[config.mk]
export PLATFORM = ihp-sg13g2
export DESIGN_NAME = cnt_seq_ctrl_flat
export DESIGN_NICKNAME = d
export VERILOG_FILES = /design/src/rtl/cnt_seq_ctrl_if.sv /design/src/rtl/cnt_seq_ctrl.sv /design/src/flat_wrapper.sv
export SDC_FILE = /design/constraint.sdc
export NUM_CORES = 1
export LEC_CHECK = 0
export BUFFER_PORTS_ARGS = -buffer_cell sg13g2_buf_2
export CAP_MARGIN = 40
export CELL_PAD_IN_SITES_DETAIL_PLACEMENT = 1
export CELL_PAD_IN_SITES_GLOBAL_PLACEMENT = 1
export CORE_MARGIN = 24
export CORE_UTILIZATION = 40
export CTS_BUF_LIST = sg13g2_buf_2 sg13g2_buf_4 sg13g2_buf_8
export DETAILED_ROUTE_END_ITERATION = 6
export HOLD_SLACK_MARGIN = 0.12
export PLACE_DENSITY_LB_ADDON = 0.1
export SYNTH_ARGS = -nofsm -noshare
export SYNTH_HDL_FRONTEND = slang
export SYNTH_SLANG_ARGS = --single-unit
[constraint.sdc]
create_clock -name clk -period 1.1 [get_ports clk]
set_input_delay 0.11 -clock clk [delete_from_list [all_inputs] [get_ports clk]]
set_output_delay 0.11 -clock clk [all_outputs]
set_load 0.05 [all_outputs]
[src/rtl/cnt_seq_ctrl_if.sv]
// rtl/cnt_seq_ctrl_if.sv - command handshake bundle for the counter sequencer
interface cnt_seq_ctrl_if #(
    parameter int WIDTH = 4,
    parameter int LEN_W = 8
);
    logic             cmd_valid;
    logic             cmd_ready;
    logic [WIDTH-1:0] cmd_load_val;
    logic             cmd_down;
    logic [LEN_W-1:0] cmd_steps;

    modport master (
        output cmd_valid,
        output cmd_load_val,
        output cmd_down,
        output cmd_steps,
        input  cmd_ready
    );

    modport slave (
        input  cmd_valid,
        input  cmd_load_val,
        input  cmd_down,
        input  cmd_steps,
        output cmd_ready
    );
endinterface

[src/rtl/cnt_seq_ctrl.sv]
// rtl/cnt_seq_ctrl.sv - sequences a free-running counter through load/run/done
// Optional rollover abort enabled by defining CNT_SEQ_ROLLOVER_ABORT_EN.
module cnt_seq_ctrl #(
    parameter int WIDTH = 4,
    parameter int LEN_W = 8
) (
    input  logic              clk,
    input  logic              rst,
    cnt_seq_ctrl_if.slave     cmd,
    input  logic [WIDTH-1:0]  cnt_count,
    input  logic              cnt_rollover,
    output logic              cnt_load_en,
    output logic [WIDTH-1:0]  cnt_load,
    output logic              cnt_down,
    output logic              busy,
    output logic              done,
    output logic              aborted
);

    typedef enum logic [1:0] {
        S_IDLE,
        S_LOAD,
        S_RUN,
        S_DONE
    } state_t;

    localparam logic [LEN_W-1:0] ONE_STEP = {{(LEN_W-1){1'b0}}, 1'b1};

    state_t           state_q, state_d;
    logic [WIDTH-1:0] val_q, val_d;
    logic             dir_q, dir_d;
    logic [LEN_W-1:0] rem_q, rem_d;
    logic             accept;
    logic             abort_hit;

    assign cmd.cmd_ready = (state_q == S_IDLE);
    assign accept        = cmd.cmd_valid && (state_q == S_IDLE);
    assign busy          = (state_q != S_IDLE);
    assign done          = (state_q == S_DONE);
    assign cnt_down      = (state_q != S_IDLE) && dir_q;

`ifdef CNT_SEQ_ROLLOVER_ABORT_EN
    logic aborted_q, aborted_d;

    assign abort_hit = (state_q == S_RUN) && cnt_rollover;
    assign aborted   = aborted_q;

    always_comb begin
        aborted_d = aborted_q;
        if (accept) begin
            aborted_d = 1'b0;
        end else if (abort_hit) begin
            aborted_d = 1'b1;
        end
    end

    always_ff @(posedge clk) begin
        if (rst) begin
            aborted_q <= 1'b0;
        end else begin
            aborted_q <= aborted_d;
        end
    end
`else
    logic unused_rollover;

    assign unused_rollover = cnt_rollover;
    assign abort_hit       = 1'b0;
    assign aborted         = 1'b0;
`endif

    // Outside RUN the counter is reloaded with its own value so it never drifts.
    always_comb begin
        state_d     = state_q;
        val_d       = val_q;
        dir_d       = dir_q;
        rem_d       = rem_q;
        cnt_load_en = 1'b1;
        cnt_load    = cnt_count;
        case (state_q)
            S_IDLE: begin
                if (accept) begin
                    val_d   = cmd.cmd_load_val;
                    dir_d   = cmd.cmd_down;
                    rem_d   = cmd.cmd_steps;
                    state_d = S_LOAD;
                end
            end
            S_LOAD: begin
                cnt_load = val_q;
                state_d  = (rem_q != '0) ? S_RUN : S_DONE;
            end
            S_RUN: begin
                cnt_load_en = 1'b0;
                rem_d       = rem_q - ONE_STEP;
                if (abort_hit) begin
                    cnt_load_en = 1'b1;
                    state_d     = S_DONE;
                end else if (rem_q == ONE_STEP) begin
                    state_d = S_DONE;
                end
            end
            S_DONE: begin
                state_d = S_IDLE;
            end
            default: begin
                state_d = S_IDLE;
            end
        endcase
    end

    always_ff @(posedge clk) begin
        if (rst) begin
            state_q <= S_IDLE;
            val_q   <= '0;
            dir_q   <= 1'b0;
            rem_q   <= '0;
        end else begin
            state_q <= state_d;
            val_q   <= val_d;
            dir_q   <= dir_d;
            rem_q   <= rem_d;
        end
    end

endmodule

[src/flat_wrapper.sv]
// flat-port wrapper written by rule: the top's interface ports become plain ports
module cnt_seq_ctrl_flat 
#(
    parameter int WIDTH = 4,
    parameter int LEN_W = 8
)
  (clk, rst, cnt_count, cnt_rollover, cnt_load_en, cnt_load, cnt_down, busy, done, aborted, cmd_cmd_valid, cmd_cmd_load_val, cmd_cmd_down, cmd_cmd_steps, cmd_cmd_ready);
  cnt_seq_ctrl_if #(.WIDTH(WIDTH), .LEN_W(LEN_W)) cmd_i ();
  input  logic clk;
  input  logic rst;
  input  logic [WIDTH-1:0] cnt_count;
  input  logic cnt_rollover;
  output logic cnt_load_en;
  output logic [WIDTH-1:0] cnt_load;
  output logic cnt_down;
  output logic busy;
  output logic done;
  output logic aborted;
  input wire logic [$bits(cmd_i.cmd_valid)-1:0] cmd_cmd_valid;
  input wire logic [$bits(cmd_i.cmd_load_val)-1:0] cmd_cmd_load_val;
  input wire logic [$bits(cmd_i.cmd_down)-1:0] cmd_cmd_down;
  input wire logic [$bits(cmd_i.cmd_steps)-1:0] cmd_cmd_steps;
  output wire logic [$bits(cmd_i.cmd_ready)-1:0] cmd_cmd_ready;
  assign cmd_i.cmd_valid = cmd_cmd_valid;
  assign cmd_i.cmd_load_val = cmd_cmd_load_val;
  assign cmd_i.cmd_down = cmd_cmd_down;
  assign cmd_i.cmd_steps = cmd_cmd_steps;
  assign cmd_cmd_ready = cmd_i.cmd_ready;
  cnt_seq_ctrl #(.WIDTH(WIDTH), .LEN_W(LEN_W)) u_core (.clk(clk), .rst(rst), .cmd(cmd_i), .cnt_count(cnt_count), .cnt_rollover(cnt_rollover), .cnt_load_en(cnt_load_en), .cnt_load(cnt_load), .cnt_down(cnt_down), .busy(busy), .done(done), .aborted(aborted));
endmodule
==> flow_metrics.env, run 1 <==
export IMPL_yosys_area_share_xor_xnor_pct=0
export IMPL_initial_core_utilization_pct=44.02
export IMPL_avgRoutedWirePerCell_um=24.80
export IMPL_antenna_found_initial=0
export IMPL_fin_setup_tns_ns=0
export IMPL_worst_ir_drop_vdd_v=0.01139
export IMPL_route_metal3_wl_um=1920
export IMPL_worstSkewPairLatency_ns=0.19
export IMPL_number_of_inserted_filler_cells_in_the_final_layout=294
export IMPL_synth_largest_area_cell="sg13g2_dfrbpq_1"
export IMPL_coreArea_mm2=0.004006
export IMPL_timing_final_max_slew_violations=0
export IMPL_yosys_cell_types_count=28
export IMPL_worst_clock_skew_ns=0.005057
export IMPL_r2r_cells=4
export IMPL_min_from="cmd_cmd_steps[3]"
export IMPL_seq_area_frac_synth_pct=41.67
export IMPL_p_sw_share_pct=27.70
export IMPL_dp_hpwl_um=3468
export IMPL_avgSynthCellArea_um2=14.70
export IMPL_post_route_period_util_pct=92.45
export IMPL_cts_max_level=2
export IMPL_drt_initial_drc_count=58
export IMPL_ys_warnings_count=1
export IMPL_rr_endpoint="u_core.rem_q[7]"
export IMPL_cts_inserted_buffers=5
export IMPL_postSynthRegisterBits=15
export IMPL_globalRoute_totalOverflow=0
export IMPL_final_common_cell="sg13g2_buf_2"
export IMPL_p_seq_share_pct=57.7
export IMPL_synth_top_area_share_pct=41.67
export IMPL_synth_comb_area_leader="simple AND/OR/NAND/NOR gates"
export IMPL_fin_util_pct=57.38
export IMPL_complex_gate_fraction_of_the_synthesized_area_pct=13.78
export IMPL_source_of_the_worst_register_to_register_timing_path="u_core.rem_q[2]"
export IMPL_power_switching_mw=0.4078
export IMPL_commonest_cells_after_routing_fill_and_taps_aside="33 x sg13g2_buf_2, 15 x sg13g2_tiehi, 14 x sg13g2_a21oi_1, 14 x sg13g2_dfrbpq_1, 11 x sg13g2_buf_1"
export IMPL_diodes=0
export IMPL_route_vias_total=981
export IMPL_cts_reportedPaths_clkPinSlew_ns=0.05
export IMPL_vias_per_cell=5.480
export IMPL_hold_path_cell_count=3
export IMPL_nWellTaps=0
export IMPL_dieWidth_um=114.4
export IMPL_tritoncts="built"
export IMPL_status="finished clean"
export IMPL_power_density_mw_per_mm2=640.3
export IMPL_groute_usage_overall_pct=4.931
export IMPL_timing_critical_path_fanout_max=5
export IMPL_required_ns=0.99
export IMPL_grt_pass1_wl_um=6926
export IMPL_maxCapViolCount=0
export IMPL_power_static_leakage_nw=98.76
export IMPL_syn_area_mm2=0.001764
export IMPL_io_pins=31
export IMPL_detailroute_wirelength_metal4_um=0
export IMPL_grt_setup_unrepaired="false"
export IMPL_routedLengthmetal2_um=2520
export IMPL_clock_sinks=15
export IMPL_maxSlewHeadroom_pct=87.61
export IMPL_count_of_unresolved_drc_violations_after_routing=0
export IMPL_dr_pass1_iters=3
export IMPL_power_frac_clock_pct=15.8
export IMPL_synthToLayoutAreaGrowth_pct=30.35
export IMPL_max_slew_worst_pin_slew_ns=0.3108
export IMPL_comb_pwr_share_pct=26.5
export IMPL_hold_end="u_core.rem_q[3]"
export IMPL_yosys_most_used_dff="sg13g2_dfrbpq_1"
export IMPL_critical_path_endpoint_type="output port"
export IMPL_grt_pass1_vias=1086
export IMPL_die_height_um=114.4
export IMPL_critPathSlowestCell="sg13g2_dfrbpq_2"
export IMPL_cp_startpoint="u_core.state_q[1]"
export IMPL_final_min_clock_period_ns=1.017
export IMPL_min_path_type="in -> reg"
export IMPL_placementRows=16
export IMPL_design_die_area_mm2=0.01309
export IMPL_drv_fanout=0
export IMPL_startpoint_kind_of_the_worst_setup_timing_path="register"
export IMPL_port_buffers=28
export IMPL_worstPathArrival_ns=0.91
export IMPL_share_of_synthesized_cell_area_in_and_or_nand_and_nor_gates_pct=31.48
export IMPL_finalSetupViolations=0
export IMPL_hold_viol_final=0
export IMPL_power_internal_mw=1.064
export IMPL_netlist_instances=120
export IMPL_timing_critical_path_cells="nand2b_1 > buf_4 > mux2_1 > buf_2"
export IMPL_synth_area_mux_share_pct=6.173
export IMPL_max_frequency_mhz=983.4
export IMPL_grt_max_degree=9
export IMPL_root_buffer="sg13g2_buf_2"
export IMPL_synth_top_cells_by_area="sg13g2_dfrbpq_1 42%, sg13g2_a21oi_1 7.2%, sg13g2_mux2_1 6.2%, sg13g2_nor3_1 4.6%, sg13g2_nand2_1 4.1%"
export IMPL_clock_tree_buffer_depth=2
export IMPL_critical_path_max_stage_delay_ns=0.22
export IMPL_setup_reg_to_reg_worst_slack_ns=0.10
export IMPL_critPathKind="reg -> out"
export IMPL_nNetsFinal=201
export IMPL_finalWirelength_um=4440
export IMPL_gp_routability_congestion=0.4808
export IMPL_drtAntennaViolNets=0
export IMPL_layout_drive_gt1_share_pct=22.91
[synth_stat cells, types with 4 or more instances]
cell / count
sg13g2_dfrbpq_1: 15
sg13g2_a21oi_1: 14
sg13g2_nand2_1: 10
sg13g2_nor2_1: 9
sg13g2_nor3_1: 9
sg13g2_nand3_1: 7
sg13g2_mux2_1: 6
sg13g2_o21ai_1: 6
sg13g2_inv_1: 5
sg13g2_buf_1: 4
sg13g2_nor2b_1: 4
sg13g2_nor4_1: 4
[cell type report]
cell class	instances	area [µm²]	share of cell area, %
multi-input cells	90	907.2	39.46
flip-flops and latches	15	736.6	32.04
repair buffers	47	460.9	20.05
tie cells	16	116.1	5.051
clock buffers	5	45.36	1.973
inverters	5	27.22	1.184
clock inverters	1	5.443	0.2368
[per-stage QoR]
| step | instance area, µm² | std cells | worst slack (ns) | hold slack [ns] | power [mW] |
|---|---|---|---|---|---|
| after floorplan | 1865 | 134 | 0.1318 | 0.2193 | 1.122 |
| after global placement | 2121 | 165 | 0.1538 | 0.2854 | 1.214 |
| after detailed placement | 2121 | 165 | 0.1314 | 0.2898 | 1.226 |
| after CTS | 2292 | 179 | 0.04528 | 0.1443 | 1.474 |
| after global routing | 2299 | 179 | 0.002833 | 0.1499 | 1.544 |
| final | 2299 | 179 | 0.08308 | 0.1517 | 1.472 |
[layer usage]
layer / track usage, % / vias up / part of all wire (%)
Metal1: - / 533 / -
Metal2: 12.59 / 448 / 57
Metal3: 7.710 / 0 / 43
Metal4: 0 / 0 / 0
Metal5: 0 / - / 0
[worst max path at each step]
stage	to	cells after the start
floorplan	u_core.dir_q	5
global placement	u_core.rem_q[7]	4
detailed placement	u_core.rem_q[7]	4
CTS	cnt_load[1]	4
global route	cnt_load[0]	4
finish	cnt_load[1]	4
[flip-flops by register name (all words and copies together), names as in the netlist]
name            count
u_core.state_q      2
u_core.rem_q        8
u_core.val_q        4
u_core.dir_q        1
[cell families after synthesis]
logic type      after synthesis
simple gates                 59
compound gates               25
flops                        15
buf+inv                      13
mux                           6
other cells                   2
[worst max-delay path: cells and delay by family (launching register included)]
family / cells / cell delay [ns]
mux: 1 / 0.16
flops: 1 / 0.22
buf+inv: 2 / 0.25
simple gates: 1 / 0.09
[power groups by stage]
stage          Combinational (mW)  Sequential [mW]  Clock (mW)
2_1_floorplan               0.276            0.846           0
3_3_place_gp                0.359            0.856           0
3_5_place_dp                0.366            0.859           0
4_1_cts                     0.388            0.848       0.238
5_1_grt                     0.429            0.855       0.260
6_report                    0.390            0.849       0.233
[repair_timing]
action,4_1_cts,5_1_grt
hold endpoints to repair,6,0
gates resized for setup,0,2
hold buffers,6,0
endpoints found under the setup margin,4,5
setup buffers,2,0
No activity file was read; power rests on OpenSTA's default activity.
==> inputs of run 2 (changes only) <==
--- a/config.mk
+++ b/config.mk
@@ -5,7 +5,6 @@
 export SDC_FILE = /design/constraint.sdc
 export NUM_CORES = 1
 export LEC_CHECK = 0
-export BUFFER_PORTS_ARGS = -buffer_cell sg13g2_buf_2
 export CAP_MARGIN = 40
 export CELL_PAD_IN_SITES_DETAIL_PLACEMENT = 1
 export CELL_PAD_IN_SITES_GLOBAL_PLACEMENT = 1
@@ -13,8 +12,9 @@
 export CORE_UTILIZATION = 40
 export CTS_BUF_LIST = sg13g2_buf_2 sg13g2_buf_4 sg13g2_buf_8
 export DETAILED_ROUTE_END_ITERATION = 6
+export DONT_BUFFER_PORTS = 1
 export HOLD_SLACK_MARGIN = 0.12
-export PLACE_DENSITY_LB_ADDON = 0.1
+export PLACE_DENSITY = 0.68
 export SYNTH_ARGS = -nofsm -noshare
 export SYNTH_HDL_FRONTEND = slang
 export SYNTH_SLANG_ARGS = --single-unit
==> flow_metrics.env, run 2 (synthesis gave the netlist of run 1 again) <==
export IMPL_maxSlewHeadroom_pct=88.90
export IMPL_cts_reportedPaths_clkPinSlew_ns=0.06
export IMPL_worst_clock_skew_ns=0.01329
export IMPL_die_height_um=114.4
export IMPL_power_static_leakage_nw=110.6
export IMPL_hold_viol_final=0
export IMPL_drtAntennaViolNets=0
export IMPL_vias_per_cell=6.006
export IMPL_power_internal_mw=1.054
export IMPL_largest_registers="u_core.rem_q (8), u_core.val_q (4), u_core.state_q (2)"
export IMPL_detailroute_wirelength_metal4_um=53
export IMPL_final_cells=157
export IMPL_min_path_type="in -> reg"
export IMPL_synthToLayoutAreaGrowth_pct=22.94
export IMPL_timing_critical_path_cells="buf_2 > buf_1 > and2_2"
export IMPL_grt_max_degree=17
export IMPL_required_ns=0.99
export IMPL_grt_pass1_vias=985
export IMPL_nNetsFinal=179
export IMPL_post_route_period_util_pct=91.35
export IMPL_dieWidth_um=114.4
export IMPL_power_mw=1.458
export IMPL_timing_final_max_slew_violations=0
export IMPL_worst_ir_drop_vdd_v=0.004193
export IMPL_routedLengthmetal2_um=2613
export IMPL_drt_initial_drc_count=80
export IMPL_route_metal3_wl_um=1792
export IMPL_root_buffer="sg13g2_buf_2"
export IMPL_largest_register_ff_count=8
export IMPL_tritoncts="built"
export IMPL_finalSetupViolations=0
export IMPL_worstPathArrival_ns=0.89
export IMPL_comb_pwr_share_pct=25.8
export IMPL_route_vias_total=943
export IMPL_cts_inserted_buffers=5
export IMPL_commonest_cells_after_routing_fill_and_taps_aside="15 x sg13g2_tiehi, 14 x sg13g2_a21oi_1, 14 x sg13g2_dfrbpq_1"
export IMPL_maxCapViolCount=0
export IMPL_number_of_inserted_filler_cells_in_the_final_layout=286
export IMPL_power_switching_mw=0.4043
export IMPL_timing_critical_path_fanout_max=7
export IMPL_grt_pass1_wl_um=6595
export IMPL_path_delay_family="buffers and inverters"
export IMPL_final_common_cell="sg13g2_tiehi"
export IMPL_critPathSlowestCell="sg13g2_dfrbpq_1"
export IMPL_final_min_clock_period_ns=1.005
export IMPL_globalRoute_totalOverflow=0
export IMPL_count_of_unresolved_drc_violations_after_routing=0
export IMPL_drv_fanout=0
export IMPL_dp_hpwl_um=3148
export IMPL_critical_path_n_buffers_inverters=2
export IMPL_diodes=0
export IMPL_critical_path_endpoint_type="output port"
export IMPL_max_frequency_mhz=995.1
export IMPL_gp_routability_congestion=0.4645
export IMPL_antenna_found_initial=0
export IMPL_critical_path_max_stage_delay_ns=0.24
export IMPL_placementRows=16
export IMPL_startpoint_kind_of_the_worst_setup_timing_path="register"
export IMPL_dr_max_layer_used="Metal4"
export IMPL_avgRoutedWirePerCell_um=28.40
export IMPL_fin_util_pct=54.12
export IMPL_holdWs_ns=0.1172
export IMPL_dr_pass1_iters=4
export IMPL_groute_usage_overall_pct=4.786
export IMPL_design_die_area_mm2=0.01309
export IMPL_io_pins=31
export IMPL_clock_sinks=15
export IMPL_max_slew_worst_pin_slew_ns=0.2783
export IMPL_port_buffers=0
export IMPL_coreArea_mm2=0.004006
export IMPL_status="finished clean"
export IMPL_worstSkewPairLatency_ns=0.19
export IMPL_cts_max_level=2
export IMPL_layout_drive_gt1_share_pct=15.92
export IMPL_power_density_mw_per_mm2=672.5
export IMPL_regMostFlops="u_core.rem_q"
export IMPL_grt_setup_unrepaired="false"
export IMPL_p_seq_share_pct=58.0
export IMPL_power_frac_clock_pct=16.2
export IMPL_initial_core_utilization_pct=44.02
export IMPL_placed_cells_incl_taps=137
export IMPL_fin_setup_tns_ns=0
export IMPL_p_sw_share_pct=27.73
export IMPL_critPathKind="reg -> out"
export IMPL_finalWirelength_um=4459
export IMPL_clock_tree_buffer_depth=2
export IMPL_nWellTaps=0
run 2: per-stage QoR:
stage / instance area, µm² / worst slack (ns)
after detailed placement: 1891 / 0.1316
final: 2168 / 0.09510
after global placement: 1891 / 0.1454
after CTS: 2130 / 0.003169
after global routing: 2168 / 0.01891
after floorplan: 1865 / 0.1318
run 2: what timing repair did:
| action | in CTS | in global routing |
|---|---|---|
| setup endpoints to repair | 6 | 9 |
| hold buffers | 11 | 0 |
| pin swaps | 0 | 0 |
| resized for setup | 5 | 6 |
| setup buffers | 0 | 1 |
| endpoints found under the hold margin | 15 | 0 |
run 2: layout make-up:
cell class / instances / area, µm² / share of cell area [%]
Multi-Input combinational cell: 90 / 921.7 / 42.51
Inverter: 5 / 27.22 / 1.255
Clock inverter: 1 / 5.443 / 0.2510
Tie cell: 16 / 116.1 / 5.356
Clock buffer: 5 / 45.36 / 2.092
Sequential cell: 15 / 736.6 / 33.97
Timing Repair Buffer: 25 / 315.7 / 14.56
run 2: power groups by stage:
| stage | combinational (mW) | clock (mW) | sequential, mW |
|---|---|---|---|
| after global placement | 0.316 | 0 | 0.858 |
| after detailed placement | 0.324 | 0 | 0.859 |
| after CTS | 0.362 | 0.233 | 0.850 |
| after global routing | 0.414 | 0.256 | 0.852 |
| after floorplan | 0.276 | 0 | 0.846 |
| final | 0.376 | 0.236 | 0.846 |
run 2: worst paths after layout:
check	from	end	slack (ns)	depth (start not counted)
hold reg to reg	u_core.dir_q	u_core.dir_q	0.31	2
setup / recovery	u_core.state_q[0]	done	0.1	3
setup reg to reg	u_core.rem_q[2]	u_core.rem_q[7]	0.12	4
hold / removal	cmd_cmd_valid	u_core.state_q[0]	0.12	2
run 2: routing by layer:
layer,vias up,global-route usage [%]
Metal1,491,-
Metal2,436,12.70
Metal3,16,7.117
Metal4,0,0
Metal5,-,0
==> inputs of run 3 (changes only) <==
--- a/config.mk
+++ b/config.mk
@@ -8,13 +8,13 @@
 export CAP_MARGIN = 40
 export CELL_PAD_IN_SITES_DETAIL_PLACEMENT = 1
 export CELL_PAD_IN_SITES_GLOBAL_PLACEMENT = 1
-export CORE_MARGIN = 24
-export CORE_UTILIZATION = 40
+export CORE_AREA = 24 24 87 90
 export CTS_BUF_LIST = sg13g2_buf_2 sg13g2_buf_4 sg13g2_buf_8
 export DETAILED_ROUTE_END_ITERATION = 6
+export DIE_AREA = 0 0 111 114
 export DONT_BUFFER_PORTS = 1
 export HOLD_SLACK_MARGIN = 0.12
-export PLACE_DENSITY = 0.68
+export PLACE_DENSITY = 0.76
 export SYNTH_ARGS = -nofsm -noshare
 export SYNTH_HDL_FRONTEND = slang
 export SYNTH_SLANG_ARGS = --single-unit
==> flow_metrics.env, run 3 (synthesis gave the netlist of run 1 again) <==
export IMPL_timing_critical_path_fanout_max=6
export IMPL_commonest_cells_after_routing_fill_and_taps_aside="15 x sg13g2_tiehi, 14 x sg13g2_a21oi_1, 14 x sg13g2_dfrbpq_1"
export IMPL_multi_input_comb_area_um2=907.2
export IMPL_max_slew_worst_pin_slew_ns=0.2766
export IMPL_final_common_cell="sg13g2_tiehi"
export IMPL_grt_pass1_vias=1022
export IMPL_hold_viol_final=0
export IMPL_r2r_cells=4
export IMPL_grt_most_used_layer="Metal2"
export IMPL_min_path_type="in -> reg"
export IMPL_power_internal_mw=1.079
export IMPL_design_die_area_mm2=0.01265
export IMPL_fin_setup_tns_ns=0
export IMPL_power_static_leakage_nw=92.81
export IMPL_final_cells=163
export IMPL_min_from="cmd_cmd_valid"
export IMPL_p_sw_share_pct=26.91
export IMPL_coreArea_mm2=0.003803
export IMPL_required_ns=0.99
export IMPL_count_of_unresolved_drc_violations_after_routing=0
export IMPL_drt_initial_drc_count=77
export IMPL_largest_register_ff_count=8
export IMPL_global_routing_usage_on_metal4_pct=0
export IMPL_placementRows=16
export IMPL_cts_max_level=2
export IMPL_root_buffer="sg13g2_buf_2"
export IMPL_dp_hpwl_um=3272
export IMPL_power_frac_clock_pct=14.9
export IMPL_gp_routability_congestion=0.4883
export IMPL_vias_per_cell=5.975
export IMPL_hold_path_cell_count=2
export IMPL_post_route_period_util_pct=93.82
export IMPL_timing_critical_path_cells="nand2b_1 > buf_4 > mux2_1 > buf_8"
export IMPL_power_switching_mw=0.3974
export IMPL_critPathKind="reg -> out"
export IMPL_largest_registers="u_core.rem_q (8), u_core.val_q (4), u_core.state_q (2)"
export IMPL_use_metal3_pct=7.843
export IMPL_placed_cells_incl_taps=142
export IMPL_source_of_the_worst_register_to_register_timing_path="u_core.rem_q[0]"
export IMPL_clock_sinks=15
export IMPL_gr_usage_metal2_pct=14.19
export IMPL_antenna_found_initial=0
export IMPL_nWellTaps=0
export IMPL_layout_area_seq_um2=736.6
export IMPL_number_of_inserted_filler_cells_in_the_final_layout=271
export IMPL_drtAntennaViolNets=0
export IMPL_tritoncts="built"
export IMPL_cts_inserted_buffers=5
export IMPL_worstSkewPairLatency_ns=0.19
export IMPL_globalRoute_totalOverflow=0
export IMPL_critical_path_n_buffers_inverters=2
export IMPL_p_seq_share_pct=57.8
export IMPL_status="finished clean"
export IMPL_port_buffers=0
export IMPL_grt_max_degree=17
export IMPL_worstPathArrival_ns=0.92
export IMPL_diodes=0
export IMPL_maxSlewHeadroom_pct=88.97
export IMPL_cts_reportedPaths_clkPinSlew_ns=0.05
export IMPL_die_height_um=114
export IMPL_startpoint_kind_of_the_worst_setup_timing_path="register"
export IMPL_groute_usage_overall_pct=5.292
export IMPL_initial_core_utilization_pct=46.37
export IMPL_worst_ir_drop_vdd_v=0.004445
export IMPL_cp_startpoint="u_core.state_q[1]"
export IMPL_worst_clock_skew_ns=0.007784
export IMPL_io_pins=31
export IMPL_dieWidth_um=111
export IMPL_finalSetupViolations=0
export IMPL_critical_path_max_stage_delay_ns=0.23
export IMPL_comb_pwr_share_pct=27.2
export IMPL_critical_path_endpoint_type="output port"
export IMPL_layout_drive_gt1_share_pct=11.66
export IMPL_maxCapViolCount=0
export IMPL_final_min_clock_period_ns=1.032
export IMPL_hold_end="u_core.state_q[0]"
export IMPL_max_frequency_mhz=969.0
export IMPL_regMostFlops="u_core.rem_q"
export IMPL_finalWirelength_um=4599
export IMPL_rr_endpoint="u_core.rem_q[7]"
export IMPL_dr_pass1_iters=4
export IMPL_power_density_mw_per_mm2=653.3
export IMPL_synthToLayoutAreaGrowth_pct=28.19
export IMPL_avgRoutedWirePerCell_um=28.21
export IMPL_path_delay_family="flip-flops"
export IMPL_timing_final_max_slew_violations=0
export IMPL_critPathSlowestCell="sg13g2_dfrbpq_2"
export IMPL_grt_pass1_wl_um=7164
export IMPL_drv_fanout=0
export IMPL_route_vias_total=974
export IMPL_nNetsFinal=185
export IMPL_clock_tree_buffer_depth=2
export IMPL_setup_reg_to_reg_worst_slack_ns=0.09
==> run 3: cell count changes in the layout (fill, tap and decap cells not counted), sizes merged <==
cell  previous run  this run
buf             19        25
==> run 3: area by class of cell <==
cell class	count	share of cell area [%]
inverters	5	1.204
clock inverters	1	0.2408
repair buffers	31	18.70
multi-input cells	90	40.13
clock buffers	5	2.006
flip-flops and latches	15	32.58
tie cells	16	5.136
==> run 3: what timing repair did <==
item / in CTS / in global routing
resized for setup: 0 / 2
hold endpoints to repair: 15 / 1
setup buffers: 2 / 0
setup endpoints to repair: 3 / 7
hold buffers: 10 / 1
==> run 3: worst max path at each step <==
stage,end,depth (start not counted),slack (ns)
final,cnt_load[2],4,0.07
after global routing,cnt_load[0],4,-0.01
after CTS,cnt_load[2],4,0.03
after detailed placement,u_core.rem_q[4],5,0.12
after global placement,u_core.rem_q[7],4,0.13
after floorplan,u_core.dir_q,5,0.13
==> run 3: stage by stage <==
| stage | hold slack, ns | setup WS [ns] | cell area [µm²] | power [mW] | util, % |
|---|---|---|---|---|---|
| 2_1_floorplan | 0.2193 | 0.1318 | 1865 | 1.122 | - |
| 3_3_place_gp | 0.1702 | 0.1302 | 1990 | 1.206 | 52.34 |
| 3_5_place_dp | 0.1705 | 0.1161 | 1990 | 1.221 | 52.34 |
| 4_1_cts | 0.1202 | 0.02649 | 2226 | 1.480 | 58.54 |
| 5_1_grt | 0.1417 | -0.01447 | 2261 | 1.558 | 59.45 |
| 6_report | 0.1422 | 0.06801 | 2261 | 1.477 | 59.45 |
==> run 3: metal layers <==
metal | up-vias | wire, µm
Metal5 | - | 0
Metal4 | 0 | 21
Metal3 | 6 | 1935
Metal2 | 465 | 2643
Metal1 | 503 | -
==> run 3: power groups by stage <==
stage | Clock [mW] | Combinational, mW | Sequential [mW]
after floorplan | 0 | 0.276 | 0.846
after global placement | 0 | 0.347 | 0.859
after detailed placement | 0 | 0.359 | 0.862
after CTS | 0.233 | 0.396 | 0.851
after global routing | 0.257 | 0.441 | 0.860
final | 0.221 | 0.402 | 0.854
